File: src/rtl/thresh_pkg.sv
// ---------------------------------------------------------------------------
// thresh_pkg
// Shared types and constants for the threshold_pixel binarisation stage.
//   state_e      : controller state (WAIT_MAX, STREAM)
//   DATA_W_DEF   : default pixel / max token width
//   CNT_W        : width of the per-frame pixel counter
//   TOKCOUNT_W   : width of the *_COUNT token-count fields
//   FG_VAL_DEF / BG_VAL_DEF : default binarised output levels
// ---------------------------------------------------------------------------
package thresh_pkg;

    localparam int unsigned DATA_W_DEF = 8;
    localparam int unsigned CNT_W      = 32;
    localparam int unsigned TOKCOUNT_W = 16;

    localparam int unsigned FG_VAL_DEF = 255;
    localparam int unsigned BG_VAL_DEF = 0;

    // WAIT_MAX: waiting for the frame's max token.
    // STREAM  : passing the frame's pixels through the comparator.
    typedef enum logic [0:0] {
        WAIT_MAX = 1'b0,
        STREAM   = 1'b1
    } state_e;

endpackage : thresh_pkg

File: src/rtl/threshold_pixel_if.sv
// ---------------------------------------------------------------------------
// threshold_pixel_if
// One token channel: data word, valid strobe, token count and the two
// consumer-to-producer responses (ACK, RDY).
//   master : producer side  -> drives DATA, SEND, COUNT; sees ACK, RDY
//   slave  : consumer side  -> sees DATA, SEND, COUNT; drives ACK, RDY
// For the Max and In1 channels the block is the slave and ACK is the
// consume strobe; RDY is an informational "would accept" level.
// For the Out1 channel the block is the master; RDY is flow control and
// ACK carries no meaning for this block.
// ---------------------------------------------------------------------------
interface threshold_pixel_if
    import thresh_pkg::*;
#(
    parameter int unsigned DATA_W = DATA_W_DEF
);

    logic [DATA_W-1:0]     DATA;
    logic                  SEND;
    logic [TOKCOUNT_W-1:0] COUNT;
    logic                  ACK;
    logic                  RDY;

    modport master (
        output DATA,
        output SEND,
        output COUNT,
        input  ACK,
        input  RDY
    );

    modport slave (
        input  DATA,
        input  SEND,
        input  COUNT,
        output ACK,
        output RDY
    );

endinterface : threshold_pixel_if

File: src/rtl/thresh_out_reg.sv
// ---------------------------------------------------------------------------
// thresh_out_reg
// Registered compare/select output stage. On a fire the incoming pixel is
// compared (unsigned, at full threshold width) against the threshold and
// the binarised value is registered together with a one-cycle send pulse.
// Without a fire the send pulse drops and the data word holds.
//
// Build option: define THRESH_INVERT_EN to swap the FG/BG selection
// (pixel above threshold then produces BG_VAL). Timing is identical.
//
// Ports:
//   clk_i   in   clock
//   rst_i   in   asynchronous, active-high reset (clears data and send)
//   fire_i  in   pixel accepted this cycle
//   pix_i   in   pixel being accepted
//   thr_i   in   current threshold, DATA_W+8 bits wide
//   data_o  out  registered binarised pixel
//   send_o  out  registered one-cycle valid pulse
// ---------------------------------------------------------------------------
module thresh_out_reg
    import thresh_pkg::*;
#(
    parameter int unsigned DATA_W = DATA_W_DEF,
    parameter int unsigned THR_W  = DATA_W_DEF + 8,
    parameter int unsigned FG_VAL = FG_VAL_DEF,
    parameter int unsigned BG_VAL = BG_VAL_DEF
) (
    input  logic              clk_i,
    input  logic              rst_i,
    input  logic              fire_i,
    input  logic [DATA_W-1:0] pix_i,
    input  logic [THR_W-1:0]  thr_i,
    output logic [DATA_W-1:0] data_o,
    output logic              send_o
);

    localparam logic [DATA_W-1:0] FG = DATA_W'(FG_VAL);
    localparam logic [DATA_W-1:0] BG = DATA_W'(BG_VAL);

`ifdef THRESH_INVERT_EN
    localparam logic [DATA_W-1:0] ABOVE_VAL = BG;
    localparam logic [DATA_W-1:0] BELOW_VAL = FG;
`else
    localparam logic [DATA_W-1:0] ABOVE_VAL = FG;
    localparam logic [DATA_W-1:0] BELOW_VAL = BG;
`endif

    logic [DATA_W-1:0] data_q, data_d;
    logic              send_q, send_d;
    logic              above;

    // Pixel is zero-extended to the threshold width so a threshold above
    // the pixel range (large RATIO_NUM) simply never compares true.
    assign above = THR_W'(pix_i) > thr_i;

    always_comb begin
        send_d = fire_i;
        data_d = data_q;
        if (fire_i) begin
            data_d = above ? ABOVE_VAL : BELOW_VAL;
        end
    end

    always_ff @(posedge clk_i or posedge rst_i) begin
        if (rst_i) begin
            data_q <= '0;
            send_q <= 1'b0;
        end else begin
            data_q <= data_d;
            send_q <= send_d;
        end
    end

    assign data_o = data_q;
    assign send_o = send_q;

endmodule : thresh_out_reg

File: src/rtl/threshold_pixel.sv
// ---------------------------------------------------------------------------
// threshold_pixel
// Downstream stage of the max-pixel fold. Takes one max token, derives a
// threshold thr = (max * RATIO_NUM) >> RATIO_SHIFT, then binarises exactly
// PIXEL_COUNT pixels from In1 onto Out1 (pixel > thr -> FG, else BG) and
// returns to waiting for the next max token.
//
// Build option: THRESH_INVERT_EN (see thresh_out_reg) swaps FG/BG.
//
// Ports:
//   CLK    in      clock, all state changes on the rising edge
//   RESET  in      asynchronous, active-high reset
//   Max    slave   max token channel (DATA, SEND in; ACK out; COUNT ignored)
//   In1    slave   pixel channel     (DATA, SEND in; ACK out; COUNT ignored)
//   Out1   master  binarised pixels  (DATA, SEND, COUNT=1 out; RDY in;
//                                     ACK ignored)
// RDY on Max / In1 is an informational "would accept now" level.
// ---------------------------------------------------------------------------
module threshold_pixel
    import thresh_pkg::*;
#(
    parameter int unsigned PIXEL_COUNT = 262144,
    parameter int unsigned DATA_W      = DATA_W_DEF,
    parameter int unsigned RATIO_NUM   = 1,
    parameter int unsigned RATIO_SHIFT = 1,
    parameter int unsigned FG_VAL      = FG_VAL_DEF,
    parameter int unsigned BG_VAL      = BG_VAL_DEF
) (
    input  logic              CLK,
    input  logic              RESET,
    threshold_pixel_if.slave  Max,
    threshold_pixel_if.slave  In1,
    threshold_pixel_if.master Out1
);

    // Threshold is kept wide enough that max * RATIO_NUM never truncates.
    localparam int unsigned       THR_W    = DATA_W + 8;
    localparam logic [CNT_W-1:0]  LAST_IDX = CNT_W'(PIXEL_COUNT - 1);

    state_e            state_q, state_d;
    logic [CNT_W-1:0]  pix_cnt_q, pix_cnt_d;
    logic [THR_W-1:0]  thr_q, thr_d;

    logic [THR_W-1:0]  max_ext;
    logic [THR_W-1:0]  ratio_ext;
    logic [THR_W-1:0]  thr_calc;
    logic              max_take;
    logic              fire;

    assign max_ext   = THR_W'(Max.DATA);
    assign ratio_ext = THR_W'(8'(RATIO_NUM));
    assign thr_calc  = (max_ext * ratio_ext) >> RATIO_SHIFT;

    // NOTE: every signal written here gets a default first, so no path
    // leaves it unassigned and no latch is inferred.
    always_comb begin
        state_d   = state_q;
        pix_cnt_d = pix_cnt_q;
        thr_d     = thr_q;
        max_take  = 1'b0;
        fire      = 1'b0;

        case (state_q)
            WAIT_MAX: begin
                // Pixels are never taken here, even if In1 is valid too.
                max_take = Max.SEND;
                if (Max.SEND) begin
                    thr_d     = thr_calc;
                    pix_cnt_d = '0;
                    state_d   = STREAM;
                end
            end
            STREAM: begin
                // Out1_RDY is sampled at fire; downstream keeps one slot of
                // slack for the token already in the output register.
                fire = In1.SEND & Out1.RDY;
                if (fire) begin
                    if (pix_cnt_q == LAST_IDX) begin
                        pix_cnt_d = '0;
                        state_d   = WAIT_MAX;
                    end else begin
                        pix_cnt_d = pix_cnt_q + CNT_W'(1);
                    end
                end
            end
            default: begin
                state_d = WAIT_MAX;
            end
        endcase
    end

    // NOTE: sequential state is updated with non-blocking assignments so
    // all registers see the same pre-edge values.
    always_ff @(posedge CLK or posedge RESET) begin
        if (RESET) begin
            state_q   <= WAIT_MAX;
            pix_cnt_q <= '0;
            thr_q     <= '0;
        end else begin
            state_q   <= state_d;
            pix_cnt_q <= pix_cnt_d;
            thr_q     <= thr_d;
        end
    end

    thresh_out_reg #(
        .DATA_W (DATA_W),
        .THR_W  (THR_W),
        .FG_VAL (FG_VAL),
        .BG_VAL (BG_VAL)
    ) u_out_reg (
        .clk_i  (CLK),
        .rst_i  (RESET),
        .fire_i (fire),
        .pix_i  (In1.DATA),
        .thr_i  (thr_q),
        .data_o (Out1.DATA),
        .send_o (Out1.SEND)
    );

    // The acks are combinational from inputs, and reset leaves the FSM in
    // WAIT_MAX, so they are masked explicitly while RESET is high.
    assign Max.ACK    = max_take & ~RESET;
    assign In1.ACK    = fire & ~RESET;
    assign Max.RDY    = (state_q == WAIT_MAX) & ~RESET;
    assign In1.RDY    = (state_q == STREAM) & Out1.RDY & ~RESET;
    assign Out1.COUNT = TOKCOUNT_W'(1);

    // Token counts and the downstream ack play no part in this block.
    logic unused_inputs;
    assign unused_inputs = ^{Max.COUNT, In1.COUNT, Out1.ACK};

endmodule : threshold_pixel

File: src/flat_wrapper.sv
// flat-port wrapper written by rule: the top's interface ports become plain ports
module threshold_pixel_flat import thresh_pkg::*;
#(
    parameter int unsigned PIXEL_COUNT = 262144,
    parameter int unsigned DATA_W      = DATA_W_DEF,
    parameter int unsigned RATIO_NUM   = 1,
    parameter int unsigned RATIO_SHIFT = 1,
    parameter int unsigned FG_VAL      = FG_VAL_DEF,
    parameter int unsigned BG_VAL      = BG_VAL_DEF
)
  (CLK, RESET, Max_DATA, Max_SEND, Max_COUNT, Max_ACK, Max_RDY, In1_DATA, In1_SEND, In1_COUNT, In1_ACK, In1_RDY, Out1_DATA, Out1_SEND, Out1_COUNT, Out1_ACK, Out1_RDY);
  threshold_pixel_if #(.DATA_W(DATA_W)) Max_i ();
  threshold_pixel_if #(.DATA_W(DATA_W)) In1_i ();
  threshold_pixel_if #(.DATA_W(DATA_W)) Out1_i ();
  input  logic CLK;
  input  logic RESET;
  input wire logic [$bits(Max_i.DATA)-1:0] Max_DATA;
  input wire logic [$bits(Max_i.SEND)-1:0] Max_SEND;
  input wire logic [$bits(Max_i.COUNT)-1:0] Max_COUNT;
  output wire logic [$bits(Max_i.ACK)-1:0] Max_ACK;
  output wire logic [$bits(Max_i.RDY)-1:0] Max_RDY;
  input wire logic [$bits(In1_i.DATA)-1:0] In1_DATA;
  input wire logic [$bits(In1_i.SEND)-1:0] In1_SEND;
  input wire logic [$bits(In1_i.COUNT)-1:0] In1_COUNT;
  output wire logic [$bits(In1_i.ACK)-1:0] In1_ACK;
  output wire logic [$bits(In1_i.RDY)-1:0] In1_RDY;
  output wire logic [$bits(Out1_i.DATA)-1:0] Out1_DATA;
  output wire logic [$bits(Out1_i.SEND)-1:0] Out1_SEND;
  output wire logic [$bits(Out1_i.COUNT)-1:0] Out1_COUNT;
  input wire logic [$bits(Out1_i.ACK)-1:0] Out1_ACK;
  input wire logic [$bits(Out1_i.RDY)-1:0] Out1_RDY;
  assign Max_i.DATA = Max_DATA;
  assign Max_i.SEND = Max_SEND;
  assign Max_i.COUNT = Max_COUNT;
  assign Max_ACK = Max_i.ACK;
  assign Max_RDY = Max_i.RDY;
  assign In1_i.DATA = In1_DATA;
  assign In1_i.SEND = In1_SEND;
  assign In1_i.COUNT = In1_COUNT;
  assign In1_ACK = In1_i.ACK;
  assign In1_RDY = In1_i.RDY;
  assign Out1_DATA = Out1_i.DATA;
  assign Out1_SEND = Out1_i.SEND;
  assign Out1_COUNT = Out1_i.COUNT;
  assign Out1_i.ACK = Out1_ACK;
  assign Out1_i.RDY = Out1_RDY;
  threshold_pixel #(.PIXEL_COUNT(PIXEL_COUNT), .DATA_W(DATA_W), .RATIO_NUM(RATIO_NUM), .RATIO_SHIFT(RATIO_SHIFT), .FG_VAL(FG_VAL), .BG_VAL(BG_VAL)) u_core (.CLK(CLK), .RESET(RESET), .Max(Max_i), .In1(In1_i), .Out1(Out1_i));
endmodule
File: config.mk
export PLATFORM = ihp-sg13g2
export DESIGN_NAME = threshold_pixel_flat
export DESIGN_NICKNAME = d
export VERILOG_FILES = /design/src/rtl/thresh_pkg.sv /design/src/rtl/threshold_pixel_if.sv /design/src/rtl/thresh_out_reg.sv /design/src/rtl/threshold_pixel.sv /design/src/flat_wrapper.sv
export SDC_FILE = /design/constraint.sdc
export NUM_CORES = 1
export LEC_CHECK = 0
export BUFFER_PORTS_ARGS = -buffer_cell sg13g2_buf_2
export CAP_MARGIN = 0
export CORE_ASPECT_RATIO = 0.5
export CORE_MARGIN = 25
export CORE_UTILIZATION = 47
export CTS_CLUSTER_SIZE = 6
export DETAILED_ROUTE_END_ITERATION = 8
export PLACE_DENSITY = 0.78
export SYNTH_ARGS = -nofsm -noshare
export SYNTH_HDL_FRONTEND = slang
export SYNTH_SLANG_ARGS = --single-unit
File: constraint.sdc
create_clock -name CLK -period 1.4 [get_ports CLK]
set_input_delay 0.28 -clock CLK [delete_from_list [all_inputs] [get_ports CLK]]
set_output_delay 0.28 -clock CLK [all_outputs]
set_load 0.02 [all_outputs]
==> results of run 1 <==
## Yosys cell counts (all sizes together) (4+ instances only)
cell type / number / area share, %
nand4: 4 / 1.0
nand3: 17 / 3.7
nand2b: 5 / 1.1
dfrbpq: 42 / 49
nand2: 22 / 3.8
and4: 4 / 1.4
nor3: 5 / 1.1
and3: 7 / 2.1
mux2: 6 / 2.6
a21o: 4 / 1.2
o21ai: 45 / 9.7
nor4: 5 / 1.5
buf: 32 / 5.9
a21oi: 18 / 3.9
nor2b: 9 / 1.9
nor2: 22 / 3.8
inv: 11 / 1.5
and2: 6 / 1.3
## final timing paths
path	startpoint	end	slack, ps	cells past startpoint
max	u_core.pix_cnt_q[6]$_DFFE_PP0P_	u_core.pix_cnt_q[28]$_DFFE_PP0P_	80	6
min in group asynchronous	RESET	u_core.pix_cnt_q[8]$_DFFE_PP0P_	320	2
min	Max_DATA[3]	u_core.thr_q[2]$_DFFE_PP0P_	210	3
max in group asynchronous	RESET	u_core.pix_cnt_q[23]$_DFFE_PP0P_	610	4
max reg2reg	u_core.pix_cnt_q[6]$_DFFE_PP0P_	u_core.pix_cnt_q[28]$_DFFE_PP0P_	80	6
min reg2reg	u_core.pix_cnt_q[10]$_DFFE_PP0P_	u_core.pix_cnt_q[10]$_DFFE_PP0P_	300	1
## flip-flops by register name (all words and copies together), names as in the netlist
| signal | flops |
|---|---|
| u_core.thr_q | 7 |
| u_core.u_out_reg.data_o | 1 |
| u_core.state_q | 1 |
| u_core.u_out_reg.send_o | 1 |
| u_core.pix_cnt_q | 32 |
## worst register-to-register path, stage by stage, from the launching register on
cell and delay (ps):
dfrbpq_1 230, nand3_1 190, nor4_1 240, and4_1 250
and3_1 150, o21ai_1 60, nor2b_1 80
## per-stage QoR
| stage | hold WS (ps) | cells | total power [W] |
|---|---|---|---|
| 5_1_grt | 193 | 337 | 0.00255 |
| 3_3_place_gp | 273 | 320 | 0.00195 |
| 6_report | 214 | 337 | 0.00246 |
| 2_1_floorplan | 260 | 291 | 0.00188 |
| 3_5_place_dp | 290 | 320 | 0.00196 |
| 4_1_cts | 196 | 335 | 0.00247 |
## per-layer routing
metal | vias up | track usage, % | part of all wire (%)
Metal1 | 1069 | - | -
Metal2 | 940 | 12.8 | 52
Metal3 | 45 | 8.61 | 45
Metal4 | 0 | 0 | 2.2
Metal5 | - | 0 | 0
## repair_timing
item	4_1_cts	5_1_grt
endpoints found under the setup margin	0	14
gates resized for setup	0	3
hold endpoints to repair	0	0
setup buffers	0	2
## placed cells by master (no fill, tap or decap), drive strengths merged
cell type   n
nor4        5
dfrbpq     42
tielo      15
nand2      22
xor2        2
a21oi      18
tiehi       1
and2        6
nor3        5
nand2b      5
o21ai      45
nand3      17
nand4       4
nor2b       9
nor2       22
and3        7
and4        4
xnor2       3
mux2        6
nand3b      3
a22oi       1
a221oi      2
inv        17
buf        72
a21o        4
## cell type report
cell class	instances	area, µm²	area share [%]
flip-flops and latches	42	2060	43.2
clock buffers	9	131	2.74
multi-input cells	190	1840	38.7
inverters	11	63.5	1.33
tie cells	16	116	2.44
repair buffers	63	523	11.0
clock inverters	6	32.7	0.685
## cells by family after synthesis
group	after synthesis	synth area share (%)
buf+inv	43	7.39
simple gates	109	23.5
flops	42	48.7
other cells	2	0.344
xor+xnor	5	1.72
mux	6	2.58
compound gates	70	15.7
## power groups by stage
stage	clock, W	sequential [W]	combinational, W
6_report	0.000520	0.00170	0.000233
4_1_cts	0.000533	0.00170	0.000233
3_5_place_dp	0	0.00172	0.000232
5_1_grt	0.000584	0.00171	0.000261
3_3_place_gp	0	0.00172	0.000225
2_1_floorplan	0	0.00173	0.000153
==> flow_summary.toml, run 1 <==
[placement]
hpwl_um = 6280
place_area_um2 = 4580
portBuffers = 32
dp_slack_ps = 19.7
gp_congestion = 0.552

[critical_path]
crit_path_end_kind = "flop"
cp_max_fo = 5
start_kind = "flop"
arrival_ps = 1430
max_stage_delay_ps = 250
cp_slowest_cell = "and4_1"
path_buf_inv = 0
critPathTopFamily = "simple AND/OR/NAND/NOR gates"
critPathKind = "reg2reg"
cp.required_ps = 1510
path_cells = "nand3_1, nor4_1, and4_1, and3_1, o21ai_1, nor2b_1"

[layout]
nets = 387
drive_above_1_share_pct = 15.1
antenna_cells = 0
final_cell_area_um2 = 4770
syn_to_final_growth_pct = 12.9
utilization_pct = 55.6
fillCellCount = 494

[floorplanning]
die_area_um2 = 21500
die_w_um = 184
die-height_um = 117
taps = 0
start_util_pct = 49.2
rows = 17
core_area_um2 = 8570
io_pins = 83

[timing]
finalCritPeriodShare_pct = 94.1
finalSetupViolCount = 0
drv_fanout = 0
skew_ps = 7.47
fin_setup_tns_ps = 0
relSlewSlack_pct = 90.7
grt_setup_unrepaired = "yes"
tightest_slew_ps = 233
hold_viol = 0
final.setup.worst_slack_ps = 82.9
min_period_ps = 1320
drv_slew = 0
fmax_mhz = 759

[drt]
vias = 2054
drtPass1Iterations = 4
drc_errors = 0
wl_per_cell_um = 23.8
wl_metal4_um = 174
vias_per_cell = 6.09
wl_metal2_um = 4200
ant_nets = 0
dr_wl_metal3_um = 3640
drt_iter0_drc = 181
wirelength_um = 8010

[synth]
netlist-cell-type-count = 30
synthCells = 277
synth_area_um2 = 4220
ys_warn_count = 1
ys_seq_area_share_pct = 48.7
postSynthAreaPerCell_um2 = 15.2
synthFlopType = "dfrbpq_1"
synth_seq_cells = 42

[job]
cap_violations = 0

[global_routing]
grt_max_degree = 9
grt_first_pass_wirelength_um = 13200
antenna_found_initial = 0
overflow = 0
grt_pass1_vias = 2135
grt_usage_pct = 5.25

[pwr]
clock_power_share_pct = 21.2
ir_drop_uv = 4520
p_comb_share_pct = 9.5
p_leak_nw = 258
p_sw_share_pct = 18.0
p_sw_w = 0.000443
seqPwrFrac_pct = 69.3
p_int_w = 0.00201
powerDensity_nw_per_um2 = 515

[status]
status = "completed"

[cts]
ctsRootBufferMaster = "buf_4"
clk_latency_ps = 230
cts.sinks = 42
cts_tree = "done"
h-tree-depth = 3
path_clk_slew_ps = 50
max-clock-path-buffers = 2
cts_hold_buf = 0
numCtsBuffers = 9

[worst_hold_path]
hp-class = "in2reg"
(Power assumes the default switching activity.)
==> inputs of run 2 (changes only) <==
--- a/config.mk
+++ b/config.mk
@@ -8,11 +8,12 @@
 export BUFFER_PORTS_ARGS = -buffer_cell sg13g2_buf_2
 export CAP_MARGIN = 0
 export CORE_ASPECT_RATIO = 0.5
-export CORE_MARGIN = 25
+export CORE_MARGIN = 20
 export CORE_UTILIZATION = 47
 export CTS_CLUSTER_SIZE = 6
 export DETAILED_ROUTE_END_ITERATION = 8
 export PLACE_DENSITY = 0.78
 export SYNTH_ARGS = -nofsm -noshare
 export SYNTH_HDL_FRONTEND = slang
+export SYNTH_HIERARCHICAL = 1
 export SYNTH_SLANG_ARGS = --single-unit
==> run 2 against run 1 <==
Core utilization up 1.1 points. Count of clock-buffer cells in the layout stayed put. Area after synthesis increased by 3.1%. Via count down 4.9%. Worst hold slack better by 27 ps. Critical path depth up 1. Total power decreased by 0.94%. Combinational power down 25%. Design area is 3.9% higher. Critical path type unchanged.
==> flow_summary.toml, run 2 <==
[placement]
portBuffers = 32
post-place-cells = 324
hpwl_um = 5860
gp_congestion = 0.537

[layout]
layout_commonest_cell = "dfrbpq_1"
top_register = "u_core/pix_cnt_q"
drive_above_1_share_pct = 13.7
nets = 393
largestRegisters = "u_core/pix_cnt_q: 32 flops, u_core/thr_q: 7 flops"
syn_to_final_growth_pct = 13.8
final_cell_mix = "dfrbpq_1, buf_2, buf_1, nand2_1, tielo"
antenna_cells = 0
fillCellCount = 472
largest_reg_flops = 32
finalNonFillerCells = 343
utilization_pct = 56.7

[floorplanning]
io_pins = 83
die_area_um2 = 19000
rows = 17
start_util_pct = 49.9
die-height_um = 108
die_w_um = 176
taps = 0
core_area_um2 = 8730

[synth]
synthTopCellsByCount = "dfrbpq_1, buf_1, nand2_1, nand3_1, o21ai_1"
synthFlopType = "dfrbpq_1"
synth.top_cell.area_share_pct = 47.3
synthCells = 273
ys_warn_count = 5
postSynthAreaPerCell_um2 = 15.9
yosysTopAreaCell = "dfrbpq_1"
synthMostInstantiatedCell = "dfrbpq_1"
synth_area_um2 = 4350
netlist-cell-type-count = 31
ys_seq_area_share_pct = 47.3
synth_seq_cells = 42
synth.area.top_cells = "dfrbpq_1, mux2_1, buf_1"

[pwr]
p_int_w = 0.00202
p_sw_share_pct = 17.0
seqPwrFrac_pct = 71.3
powerDensity_nw_per_um2 = 492
ir_drop_uv = 5060
p_sw_w = 0.000413
p_comb_share_pct = 7.2
p_leak_nw = 259
clock_power_share_pct = 21.5

[drt]
vias = 1953
drc_errors = 0
ant_nets = 0
drt_iter0_drc = 73
vias_per_cell = 5.69
wirelength_um = 7460
drtPass1Iterations = 4
wl_per_cell_um = 21.7

[timing]
hold_viol = 0
min_period_ps = 1330
drv_slew = 0
tightest_slew_ps = 280
finalCritPeriodShare_pct = 95.1
relSlewSlack_pct = 88.8
skew_ps = 5.33
fmax_mhz = 751
finalSetupViolCount = 0
drv_fanout = 0

[critical_path]
cp_max_fo = 6
path_buf_inv = 2
r2r-start = "u_core/pix_cnt_q[15]$_DFFE_PP0P_"
start_kind = "flop"
arrival_ps = 1450
reg2reg_to = "u_core/pix_cnt_q[22]$_DFFE_PP0P_"
reg2reg_slack_ps = 70
cp_slowest_cell = "dfrbpq_1"
crit_path_end_kind = "flop"
path_cells = "and4_1, nand4_1, nor4_2, buf_2, buf_1, xor2_1, and2_1"
reg2reg_depth = 7
critPathKind = "reg2reg"
critPathTopFamily = "simple AND/OR/NAND/NOR gates"
max_stage_delay_ps = 220
cp.required_ps = 1510

[cts]
clk_latency_ps = 230
path_clk_slew_ps = 50
cts_tree = "done"
max-clock-path-buffers = 2
ctsRootBufferMaster = "buf_4"
numCtsBuffers = 9
cts.sinks = 42
h-tree-depth = 3

[status]
status = "completed"

[global_routing]
grt_usage_pct = 5.32
overflow = 0
antenna_found_initial = 0
grt_max_degree = 9
grt_pass1_vias = 2010
grt_first_pass_wirelength_um = 12000

[worst_hold_path]
hold_depth = 2
min_to = "u_core/thr_q[3]$_DFFE_PP0P_"
hp-start = "Max_DATA[4]"
hp-class = "in2reg"

[job]
cap_violations = 0
-- run 2: final cells by class --
type                       instances  area (µm²)  share of cell area (%)
sequential                        42        2060                    41.6
multi-input combinational        180        1930                    39.0
timing repair buffer              62         510                    10.3
tie                               26         189                    3.81
clock buffer                       9         131                    2.64
inverter                          18         102                    2.05
clock inverter                     6        32.7                   0.660
-- run 2: power by group through the flow --
stage                     clock, W  combinational (W)  sequential [W]
after detailed placement         0           0.000170         0.00176
after global routing      0.000585           0.000195         0.00174
final                     0.000524           0.000174         0.00174
after global placement           0           0.000163         0.00175
after floorplan                  0           0.000127         0.00175
after CTS                 0.000537           0.000171         0.00174
-- run 2: how the worst max path moves through the flow --
| stage | startpoint | to | slack, ps | cells after the start |
|---|---|---|---|---|
| after floorplan | In1_SEND | u_core/pix_cnt_q[16]$_DFFE_PP0P_ | 90 | 8 |
| after global placement | Out1_RDY | u_core/pix_cnt_q[24]$_DFFE_PP0P_ | 60 | 8 |
| after detailed placement | Out1_RDY | u_core/pix_cnt_q[16]$_DFFE_PP0P_ | 50 | 7 |
| after CTS | u_core/pix_cnt_q[15]$_DFFE_PP0P_ | u_core/pix_cnt_q[26]$_DFFE_PP0P_ | 30 | 6 |
| after global routing | u_core/pix_cnt_q[1]$_DFFE_PP0P_ | u_core/pix_cnt_q[22]$_DFFE_PP0P_ | -20 | 7 |
| final | u_core/pix_cnt_q[15]$_DFFE_PP0P_ | u_core/pix_cnt_q[22]$_DFFE_PP0P_ | 70 | 7 |
-- run 2: cells by family after synthesis --
kind of cell,count (synthesis),share of synthesized area (%)
simple gates,122,27.2
buf+inv,49,8.05
flops,42,47.3
compound gates,33,7.42
mux,17,7.09
xor+xnor,8,2.67
other cells,2,0.333
-- run 2: worst register-to-register path, stage by stage, from the launching register on --
cell and delay, ps:
dfrbpq_1 220, and4_1 200, nand4_1 160, nor4_2 180
buf_2 160, buf_1 80, xor2_1 110, and2_1 100
-- run 2: per-layer routing --
metal   global-route usage (%)  routed length [µm]  vias up
Metal1                       -                   -     1056
Metal4                       0                 172        0
Metal5                       0                   0        -
Metal2                    12.8                3890      853
Metal3                    8.89                3400       44
-- run 2: through the flow --
| stage | setup slack, ps | instance area, µm² | total power (W) | setup TNS, ps | hold WS [ps] |
|---|---|---|---|---|---|
| detailed placement | 53.3 | 4760 | 0.00193 | 0 | 299 |
| floorplan | 85.2 | 4530 | 0.00188 | 0 | 268 |
| finish | 68.3 | 4950 | 0.00243 | 0 | 241 |
| CTS | 31.8 | 4920 | 0.00245 | 0 | 232 |
| global placement | 61.2 | 4760 | 0.00192 | 0 | 282 |
| global route | -19.8 | 4950 | 0.00252 | -23.5 | 217 |
-- run 2: repair_timing --
action / 4_1_cts / 5_1_grt
resized for setup: 0 / 0
setup buffers: 0 / 4
hold endpoints to repair: 0 / 0
hold buffers: 0 / 0
endpoints found under the setup margin: 0 / 3
==> inputs of run 3 (changes only) <==
--- a/config.mk
+++ b/config.mk
@@ -5,14 +5,16 @@
 export SDC_FILE = /design/constraint.sdc
 export NUM_CORES = 1
 export LEC_CHECK = 0
+export ABC_AREA = 1
 export BUFFER_PORTS_ARGS = -buffer_cell sg13g2_buf_2
-export CAP_MARGIN = 0
+export CAP_MARGIN = 20
 export CORE_ASPECT_RATIO = 0.5
 export CORE_MARGIN = 20
 export CORE_UTILIZATION = 47
+export CTS_BUF_LIST = sg13g2_buf_16
 export CTS_CLUSTER_SIZE = 6
 export DETAILED_ROUTE_END_ITERATION = 8
-export PLACE_DENSITY = 0.78
+export PLACE_DENSITY = 0.79
 export SYNTH_ARGS = -nofsm -noshare
 export SYNTH_HDL_FRONTEND = slang
 export SYNTH_HIERARCHICAL = 1
==> run 3 against run 2 <==
Critical path depth grew 4. Core utilization is 7.1 points higher. Sequential cell count did not move. Combinational power barely moved. Total power grew 32%. Critical endpoint unchanged. Fmax decreased by 2.7%. Worst hold slack gained 64 ps. Wire length rose by 2.5%. Design area grew 4.0%. Worst setup slack got worse by 37 ps. Largest cell class unchanged. Sequential power decreased by 2%. Count of clock-buffer cells in the layout unchanged.
==> flow_summary.toml, run 3 <==
[worst_hold_path]
hp-class = "reg2reg"

[layout]
final_cell_mix = "dfrbpq_1, nand2_1, buf_2, inv_1, nor2_1"
final_cell_area_um2 = 5150
nets = 413
layout_commonest_cell = "dfrbpq_1"
fillCellCount = 392
largest_reg_flops = 32
antenna_cells = 0
syn_to_final_growth_pct = 22.6
largestRegisters = "u_core/pix_cnt_q: 32 flops, u_core/thr_q: 7 flops"
seq_area_um2 = 2060
multi_input_comb_area_um2 = 1790
drive_above_1_share_pct = 18.5
top_register = "u_core/pix_cnt_q"

[cts]
cts_hold_buf = 0
clk_latency_ps = 160
cts.sinks = 42
path_clk_slew_ps = 20
ctsRootBufferMaster = "buf_16"
max-clock-path-buffers = 2
numCtsBuffers = 9
h-tree-depth = 3
cts_tree = "done"

[drt]
wl_metal4_um = 197
ant_nets = 0
drt_iter0_drc = 70
wl_per_cell_um = 21.1
dr_wl_metal3_um = 3530
vias_per_cell = 5.68
wl_metal2_um = 3930
drtPass1Iterations = 6
wirelength_um = 7650
drc_errors = 0
routed.top_layer = "Metal4"
vias = 2061

[synth]
synth.top_cell.area_share_pct = 49.0
synthTopCellsByCount = "dfrbpq_1, nand2_1, nor2_1, a21oi_1, inv_1"
synthCells = 292
netlist-cell-type-count = 29
postSynthAreaPerCell_um2 = 14.4
synthMostInstantiatedCell = "dfrbpq_1"
yosysTopAreaCell = "dfrbpq_1"
synth_area_um2 = 4200
ys_warn_count = 5
synthFlopType = "dfrbpq_1"
ys_seq_area_share_pct = 49.0
synth_seq_cells = 42
synth.area.top_cells = "dfrbpq_1, nand2_1, a21oi_1"

[floorplanning]
rows = 16
die_area_um2 = 18600
start_util_pct = 52.1
die_w_um = 174
taps = 0
core_area_um2 = 8070
die-height_um = 107
io_pins = 83

[pwr]
powerDensity_nw_per_um2 = 624
clock_power_share_pct = 41.7
seqPwrFrac_pct = 52.8
p_sw_share_pct = 16.3
p_leak_nw = 216
p_int_w = 0.00269
p_sw_w = 0.000524
p_comb_share_pct = 5.5
ir_drop_uv = 28600

[job]
cap_violations = 0

[critical_path]
reg2reg_slack_ps = 30
arrival_ps = 1420
critPathKind = "reg2reg"
start_kind = "flop"
crit_path_end_kind = "flop"
cp.required_ps = 1450
cp_max_fo = 5

[timing]
fin_setup_tns_ps = 0
hold_viol = 0
tightest_slew_ps = 225
fmax_mhz = 731
grt_setup_unrepaired = "yes"
drv_fanout = 0
relSlewSlack_pct = 91.0
drv_slew = 0
finalSetupViolCount = 0
skew_ps = 6.96
min_period_ps = 1370
finalCritPeriodShare_pct = 97.7

[global_routing]
grt_pass1_vias = 2057
grt_usage_pct = 5.83
overflow = 0
grt_max_degree = 9
grt_first_pass_wirelength_um = 12300
antenna_found_initial = 0

[placement]
portBuffers = 32
hpwl_um = 5850
gp_congestion = 0.561
place_area_um2 = 4590

[status]
status = "completed"
[run 3: area by class of cell]
type / instances / share of cell area [%]
inverters: 32 / 3.56
repair buffers: 60 / 9.65
clock buffers: 9 / 7.93
flip-flops and latches: 42 / 40.0
tie cells: 25 / 3.52
clock inverters: 6 / 0.634
multi-input cells: 189 / 34.7
[run 3: timing repair]
item	in CTS	in global routing
endpoints found under the setup margin	2	12
pin swaps	0	8
resized for setup	1	10
setup buffers	1	10
[run 3: worst paths after layout]
| kind | startpoint | to | depth (start not counted) |
|---|---|---|---|
| worst max-delay path | u_core/pix_cnt_q[6]$_DFFE_PP0P_ | u_core/pix_cnt_q[22]$_DFFE_PP0P_ | 11 |
| worst min-delay path | u_core/pix_cnt_q[14]$_DFFE_PP0P_ | u_core/pix_cnt_q[14]$_DFFE_PP0P_ | 1 |
| worst max register to register | u_core/pix_cnt_q[6]$_DFFE_PP0P_ | u_core/pix_cnt_q[22]$_DFFE_PP0P_ | 11 |
| worst min register to register | u_core/pix_cnt_q[14]$_DFFE_PP0P_ | u_core/pix_cnt_q[14]$_DFFE_PP0P_ | 1 |
| max in group asynchronous | RESET | u_core/pix_cnt_q[10]$_DFFE_PP0P_ | 4 |
| min in group asynchronous | RESET | u_core/u_out_reg/send_o$_DFF_PP0_ | 2 |
[run 3: cells by family (layout without fill, tap and decap cells)]
group	after synthesis	after routing	synth area share (%)
mux	7	7	3.02
compound gates	38	38	8.29
buf+inv	59	107	9.02
other cells	2	25	0.345
flops	42	42	49.0
simple gates	141	141	29.3
xor+xnor	3	3	1.04
[run 3: power by group through the flow]
stage / registers (W) / clock network (W) / logic [W]
6_report: 0.00170 / 0.00134 / 0.000177
3_3_place_gp: 0.00171 / 0 / 0.000160
5_1_grt: 0.00170 / 0.00140 / 0.000199
3_5_place_dp: 0.00171 / 0 / 0.000168
2_1_floorplan: 0.00170 / 0 / 0.000127
4_1_cts: 0.00170 / 0.00136 / 0.000170
[run 3: critical path, cell delays in order, from the launching register on]
cell	delay, ps
dfrbpq_1	200
nand3_1	140
nor2_2	100
nand2_2	70
nor2_2	100
nand4_1	100
buf_2	110
inv_2	40
nand2_2	100
nor3_2	150
nand2_1	70
and2_1	80
[run 3: per-stage QoR]
step           hold slack [ps]  power, W  utilization, %  cells  worst slack [ps]
3_5_place_dp               295   0.00188            56.8    337              8.71
6_report                   305   0.00321            63.8    363              31.8
5_1_grt                    286   0.00330            63.8    363             -79.8
2_1_floorplan              272   0.00183               -    315               152
3_3_place_gp               285   0.00187            56.8    337              25.5
4_1_cts                    300   0.00322            62.5    353              23.6
[run 3: metal layers]
| layer | up-vias | GRT usage (%) |
|---|---|---|
| Metal5 | - | 0 |
| Metal4 | 0 | 0.103 |
| Metal3 | 60 | 9.30 |
| Metal2 | 926 | 14.8 |
| Metal1 | 1075 | - |
